<file path="src/rtl/arb_pkg.sv">
// arb_pkg: shared arbitration mode encodings and one-hot helper
package arb_pkg;
  typedef enum logic [1:0] {ARB_FIXED = 2'b00, ARB_RR = 2'b01, ARB_WRR = 2'b10} arb_mode_e;
  localparam logic [1:0] ARB_MODE_RSVD = 2'b11;
  function automatic int onehot2idx(input logic [63:0] oh);
    int r;
    r = 0;
    for (int i = 0; i < 64; i++) r |= oh[i] ? i : 0;
    return r;
  endfunction
endpackage

</file>
<file path="src/rtl/arb_rot_prio_pick.sv">
// arb_rot_prio_pick: one-hot pick of the first request at or above start, with wrap
module arb_rot_prio_pick import arb_pkg::*; #(
  parameter int N = 16,
  localparam int IW = $clog2(N)
) (
  input  logic [N-1:0]  req,
  input  logic [IW-1:0] start,
  output logic [N-1:0]  gnt,
  output logic [IW-1:0] idx
);
  logic [N-1:0] rot, first;
  logic [IW:0]  sum;
  assign rot   = N'({req, req} >> start);
  assign first = rot & (~rot + 1'b1);
  assign sum   = {1'b0, start} + (IW+1)'(onehot2idx(64'(first)));
  assign idx   = sum >= (IW+1)'(N) ? IW'(sum - (IW+1)'(N)) : IW'(sum);
  assign gnt   = |req ? N'(1) << idx : '0;
endmodule

</file>
<file path="src/rtl/wrr_lock_arbiter.sv">
// wrr_lock_arbiter: single-cycle fixed/RR/weighted-RR arbiter with per-requester grant lock
module wrr_lock_arbiter import arb_pkg::*; #(
  parameter int N = 16,
  parameter int WW = 4,
  localparam int IDXW = $clog2(N)
) (
  input  logic            clk,
  input  logic            reset,
  input  logic [1:0]      mode_i,
  input  logic [N-1:0]    req_i,
  input  logic [N-1:0]    lock_i,
  input  logic [N*WW-1:0] weight_i,
  output logic [N-1:0]    gnt_o,
  output logic            gnt_vld_o,
  output logic [IDXW-1:0] gnt_idx_o
);
  arb_mode_e       mode_q;
  logic [IDXW-1:0] ptr_q, lock_idx_q, pick_idx, k, nxt_k;
  logic [WW-1:0]   cnt_q, cnt_eff, w_k;
  logic [N-1:0]    pick_gnt;
  logic            lock_vld_q, lock_hit, any, fixed, rr_like, hold, take_lock, adv;
  assign fixed     = mode_i == ARB_FIXED;
  assign rr_like   = mode_i == ARB_RR || mode_i == ARB_MODE_RSVD;
  assign lock_hit  = lock_vld_q && req_i[lock_idx_q];
  assign any       = |req_i;
  assign k         = lock_hit ? lock_idx_q : pick_idx;
  assign nxt_k     = k == IDXW'(N-1) ? '0 : k + 1'b1;
  assign w_k       = weight_i[int'(k)*WW +: WW];
  assign cnt_eff   = k == ptr_q ? cnt_q : '0;
  assign take_lock = any && lock_i[k];
  assign hold      = lock_hit && lock_i[k];
  assign adv       = lock_hit || rr_like || cnt_eff == w_k;
  arb_rot_prio_pick #(.N(N)) u_pick (
    .req   (req_i),
    .start (fixed ? '0 : ptr_q),
    .gnt   (pick_gnt),
    .idx   (pick_idx)
  );
  assign gnt_o     = !reset ? '0 : lock_hit ? N'(1) << lock_idx_q : pick_gnt;
  assign gnt_vld_o = reset && any;
  assign gnt_idx_o = gnt_vld_o ? k : '0;
  always_ff @(posedge clk or negedge reset) begin
    if (!reset) begin
      mode_q     <= ARB_FIXED;
      ptr_q      <= '0;
      cnt_q      <= '0;
      lock_vld_q <= 1'b0;
      lock_idx_q <= '0;
    end else begin
      mode_q     <= arb_mode_e'(mode_i);
      lock_vld_q <= take_lock;
      if (take_lock) lock_idx_q <= k;
      if (any && !fixed && !hold) begin
        ptr_q <= adv ? nxt_k : k;
        cnt_q <= adv ? '0 : cnt_eff + 1'b1;
      end
      if (mode_i != mode_q) cnt_q <= '0;
    end
  end
endmodule

</file>
<file path="config.mk">
export PLATFORM = asap7
export DESIGN_NAME = wrr_lock_arbiter
export DESIGN_NICKNAME = d
export VERILOG_FILES = /design/src/rtl/arb_pkg.sv /design/src/rtl/arb_rot_prio_pick.sv /design/src/rtl/wrr_lock_arbiter.sv
export SDC_FILE = /design/constraint.sdc
export NUM_CORES = 1
export LEC_CHECK = 0
export ABC_CLOCK_PERIOD_IN_PS = 1703
export BUFFER_PORTS_ARGS = -buffer_cell BUFx2_ASAP7_75t_R
export CORE_AREA = 2 2 15.5 15.7
export CORNER = TC
export CTS_CLUSTER_SIZE = 28
export DETAILED_ROUTE_END_ITERATION = 8
export DIE_AREA = 0 0 17.5 17.7
export PLACE_DENSITY = 0.57
export SETUP_SLACK_MARGIN = 5.0
export SLEW_MARGIN = 20
export SYNTH_ARGS = -nofsm -noshare
export SYNTH_HDL_FRONTEND = slang
export SYNTH_SLANG_ARGS = --single-unit
</file>
<file path="constraint.sdc">
# times in ps, capacitances in fF
create_clock -name clk -period 1703 [get_ports clk]
set_input_delay 170.3 -clock clk [delete_from_list [all_inputs] [get_ports clk]]
set_output_delay 170.3 -clock clk [all_outputs]
set_load 2 [all_outputs]
</file>
==> results of run 1 <==
## layout make-up
type	instances	area [um^2]
Timing Repair Buffer	126	9.51
Multi-Input combinational cell	505	56.4
Tap cell	100	2.92
Fill cell	989	104
Clock buffer	4	0.510
Tie cell	15	0.656
Sequential cell	15	5.69
Inverter	38	1.68
## kinds of logic (layout without fill, tap and decap cells)
group                      after synthesis  count (layout)
AOI/OAI and AO/OA                      286             286
xor gates and xnor gates                13              13
adders and majority gates                1               1
buffers and inverters                   86             168
DFF                                     15              15
other                                    1              15
and+or+nand+nor                        205             205
## critical path, stage by stage
cell,delay (ps)
BUFx2,22
OR2x6,37
NAND2x2,59
INVx1,72
BUFx6f,37
BUFx6f,26
AO21x1,25
OAI22x1,17
OR3x1,45
AO22x1,44
OR4x1,53
OR2x2,32
AOI21x1,27
FAx1,74
AND2x2,33
AO21x1,100
NOR3x1,82
AO221x1,45
AO21x1,22
OA211x2,44
OA211x2,34
OA211x2,34
OAI22x1,36
AND5x1,50
OA21x2,23
## stage by stage
step | cells | cell area [um^2]
floorplan | 621 | 68.7
finish | 803 | 77.3
global placement | 795 | 76.3
global route | 803 | 77.3
CTS | 801 | 77.1
detailed placement | 797 | 76.5
## worst max path at each step
stage | start | to | slack, ps | cells past startpoint
floorplan | mode_i[1] | cnt_q[2] | 749 | 24
global placement | mode_i[0] | cnt_q[2] | 415 | 20
detailed placement | mode_i[0] | cnt_q[2] | 404 | 23
CTS | mode_i[0] | cnt_q[2] | 458 | 23
global route | mode_i[0] | cnt_q[2] | 436 | 25
finish | mode_i[0] | cnt_q[2] | 465 | 25
## routing by layer
| layer | GRT usage [%] | vias to the layer above |
|---|---|---|
| M7 | 0 | - |
| M6 | 0 | 0 |
| M5 | 3.12 | 0 |
| M4 | 3.23 | 127 |
| M3 | 14.2 | 606 |
| M2 | 18.0 | 3603 |
| M1 | - | 2528 |
## sequential cells by signal, indices dropped and copies added (netlist names)
signal / flops
cnt_q: 4
lock_idx_q: 4
lock_vld_q: 1
mode_q: 2
ptr_q: 4
## synth_stat cells, types with 2 or more instances
cell,count
AND2x2,46
AND3x1,26
AND4x1,3
AND5x1,2
AO211x2,4
AO21x1,72
AO221x1,15
AO22x1,6
AO31x2,2
AO32x1,22
AO32x2,2
AOI211x1,19
AOI21x1,14
AOI221x1,2
AOI22x1,2
BUFx12f,2
BUFx2,37
BUFx3,3
BUFx6f,5
DFFASRHQNx1,15
INVx1,37
NAND2x1,23
NAND2x2,2
NOR2x1,18
NOR2x2,2
NOR3x1,7
OA211x2,37
OA21x2,40
OA221x2,3
OA222x2,2
OA22x2,12
OAI21x1,10
OAI22x1,18
OR2x2,13
OR3x1,42
OR4x1,12
OR5x1,7
XNOR2x2,11
XOR2x2,2
==> impl_metrics.ini, run 1 <==
[critical_path]
endpoint_kind = flop
worstPathArrival_ps = 1273
required_ps = 1738
crit_fanout = 39
reg2reg_to = cnt_q[2]
r2r-start = ptr_q[1]
rrSetupSlack_ps = 559
reg2reg_depth = 24
startpoint_type = input pin
crit_type = input pin to flop

[yosys]
synth_area_leaders = AO21x1 (9.2%), DFFASRHQNx1 (8.3%), OA211x2 (6.3%)
synth_top_area_share_pct = 9.24
synth_flop_cell = DFFASRHQNx1
synthDistinctLibCells = 49
synth_area_um2 = 68.1
synth_comb_area_leader = compound AO/OA/AOI/OAI gates
synth-seq-cells = 15
ys_warn_count = 1
yosysSeqAreaShare_pct = 8.35
syn_area_per_cell_um2 = 0.112
synth_largest_area_cell = AO21x1
yosys.area_share.xor_xnor_pct = 3.06
synth_compound_area_share_pct = 51.1
synth-simple-area-share_pct = 28.4
ys_async_sr_fraction_pct = 100
syn_inst = 607
synthAdderAreaFrac_pct = 0.300

[drt]
drc = 0
drt-pass1-iter-count = 4
wl_per_cell_um = 2.67
wl_um = 2140
top_layer = M5
dr_wl_m3_um = 945
wl_m4_um = 273
vias = 6864
wirelength_m2_um = 771
ant_nets = 0
drt_iter0_markers = 261
via_per_inst = 8.55

[clocking]
postCtsSetupBuffers = 0
clk_path_buf_depth = 2
numClockSinks = 15
tritoncts = done
clk_pin_slew_ps = 20
cts-hold-fix-buffers = 0
cts_root_buf = BUFx4
h-tree-depth = 1
post_cts_resized = 0
clkLatencyLatePin_ps = 51
cts_inserted_buffers = 3

[sta]
fin_crit_ps = 1238
setup_ws_ps = 465
period_share_pct = 72.7
relSlewSlack_pct = 26.4
finalHoldViolCount = 0
worstMarginPinSlew_ps = 235
report.final.setup_viol = 0
fin_hold_ws_ps = 89.5
skew_ps = 2.70
rsz0062_at_grt = no
max_freq_mhz = 807
slew_viol_final = 0
setup_tns_ps = 0

[die]
top_level_ports = 121
dieArea_um2 = 310
core-area_um2 = 182
fp.dieH_um = 17.7
row_count = 50
start_util_pct = 37.5
fp.dieW_um = 17.5

[final_layout]
drive_gt1_share_pct = 44.7
fin_util_pct = 42.6
mostFrequentLayoutCell = BUFx2
fin_nets = 805
mostFrequentLayoutCells = BUFx2 (120), AO21x1 (72), AND2x2 (46)
area_growth_syn_to_layout_pct = 13.5
antennaDiodeCount = 0

[global_routing]
track_usage_pct = 7.86
grt_pass1_vias = 6027
globalRouteOverflowTotal = 0
grt_pass1_wl_um = 3230
grt_max_degree = 40

[worst_hold_path]
min_path_cells = 2
whs_endpoint = lock_idx_q[3]
hold_class = flop to flop
hold_path_startpoint = lock_idx_q[3]

[place]
dpl_worst_slack_ps = 404
post-dp-hpwl_um = 1700
io_buffers = 120
gp_congestion = 0.616

[run_status]
status = completed

[job]
max-cap-violations = 0
Power of run 1 is not shown: default switching activity piles up to over one toggle a cycle in this logic, so the estimate is an artifact.
==> run 2, diff against run 1 <==
- ABC_CLOCK_PERIOD_IN_PS: 1703 -> 1118
- PLACE_DENSITY: 0.57 -> 0.6
- clock period: 1703 -> 1118 ps (I/O delays scaled with it)
==> run 2 against run 1 <==
  * Sequential share of layout area barely moved
  * Hold slack got worse by 24 ps
  * Utilization barely moved
  * Final cell count rose by 0.37%
  * Global-route usage barely moved
  * Clock skew fell by 0.052 ps
  * Register-to-register slack got worse by 450 ps
  * Final area rose by 0.11%
  * First-iteration DRC count fell by 11%
  * Die area did not move
==> impl_metrics.ini, run 2 (same netlist as run 1, synthesis figures left out) <==
[run_status]
status = completed

[clocking]
cts-hold-fix-buffers = 0
postCtsSetupBuffers = 0
clkLatencyLatePin_ps = 52
clk_path_buf_depth = 2
h-tree-depth = 1
post_cts_resized = 0
cts_root_buf = BUFx4
cts_inserted_buffers = 3
clk_pin_slew_ps = 21
numClockSinks = 15
tritoncts = done

[drt]
via_per_inst = 8.68
drt-pass1-iter-count = 4
wl_um = 2120
drc = 0
dr_wl_m3_um = 999
wl_per_cell_um = 2.63
ant_nets = 0
vias = 6993
drt_iter0_markers = 233
wl_m4_um = 265
wirelength_m2_um = 708

[die]
row_count = 50
fp.dieW_um = 17.5
dieArea_um2 = 310
top_level_ports = 121
fp.dieH_um = 17.7
start_util_pct = 37.5
core-area_um2 = 182

[place]
gp_congestion = 0.612
post-dp-hpwl_um = 1710
io_buffers = 120
dpl_worst_slack_ps = 57.2

[final_layout]
area_growth_syn_to_layout_pct = 13.7
mostFrequentLayoutCells = BUFx2 (120), AO21x1 (72), AND2x2 (46)
mostFrequentLayoutCell = BUFx2
drive_gt1_share_pct = 44.9
fin_nets = 808
reg.largest.list = cnt_q x4, lock_idx_q x4, ptr_q x4
antennaDiodeCount = 0

[critical_path]
worstPathCellList = BUFx2, OR2x6, NAND2x2, AO32x1, NOR2x1, OR5x1, AO21x2, OR4x1, OR2x2, AOI21x1, FAx1, AND2x2, AO21x1, BUFx3, OR4x1, OA211x2, OA211x2, OA211x2, OA211x2, OAI22x1, AND5x1, OA21x2
crit_start = mode_i[0]
crit_family = simple AND/OR/NAND/NOR gates
endpoint_kind = flop
path_common_cell = OA211x2
critPathSlowestCell = FAx1
crit_fanout = 39
cp.buffers_inverters = 2
startpoint_type = input pin
worstPathArrival_ps = 1055
crit_type = input pin to flop
r2r-start = ptr_q[2]
required_ps = 1154
slowest_delay_ps = 75

[sta]
setup_tns_ps = 0
skew_ps = 2.64
slew_viol_final = 0
setup_ws_ps = 99.2
worstMarginPinSlew_ps = 146
report.final.setup_viol = 0
finalHoldViolCount = 0
fin_crit_ps = 1019
max_freq_mhz = 982
relSlewSlack_pct = 54.4
rsz0062_at_grt = no
period_share_pct = 91.1

[job]
max-cap-violations = 0

[global_routing]
track_usage_pct = 7.86
globalRouteOverflowTotal = 0
grt_pass1_wl_um = 3230
grt_max_degree = 40
grt_pass1_vias = 6196

[worst_hold_path]
hold_class = input pin to flop
hold_path_startpoint = mode_i[1]
run 2: final timing paths:
path                            endpoint  slack (ps)  cells after the start
max                             cnt_q[2]          99                     22
min                            mode_q[1]          66                      1
max reg2reg                     cnt_q[2]         108                     21
min reg2reg                lock_idx_q[3]          90                      2
max in group asynchronous  lock_idx_q[0]        1017                      1
min in group asynchronous  lock_idx_q[1]          76                      1
run 2: layout make-up:
| class | instances | area [um^2] |
|---|---|---|
| flip-flops and latches | 15 | 5.69 |
| inverters | 38 | 1.68 |
| repair buffers | 129 | 9.59 |
| well taps | 100 | 2.92 |
| clock buffers | 4 | 0.510 |
| multi-input cells | 505 | 56.4 |
| fillers | 964 | 104 |
| tie cells | 15 | 0.656 |
run 2: per-layer routing:
metal / part of all wire (%) / track usage, %
M6: 0 / 0
M3: 47 / 15.1
M4: 13 / 3.14
M2: 33 / 17.1
M5: 6.8 / 2.98
M7: 0 / 0
run 2: through the flow:
stage | utilization, % | instances | cell area, um^2 | hold slack (ps)
2_1_floorplan | - | 621 | 68.7 | 83.1
3_3_place_gp | 42.4 | 802 | 76.9 | 89.2
3_5_place_dp | 42.4 | 802 | 76.9 | 89.0
4_1_cts | 42.7 | 806 | 77.4 | 66.4
5_1_grt | 42.7 | 806 | 77.4 | 65.3
6_report | 42.7 | 806 | 77.4 | 65.9
run 2: worst register-to-register path: cells and delay by family, from the launching register on:
kind,cells,stage delay (ps)
adder cells (fa/ha/maj),1,75
AO/OA/AOI/OAI,10,384
buffers and inverters,2,99
AND/OR/NAND/NOR,8,383
flip-flops,1,56
Power of run 2 is left out for the same reason.
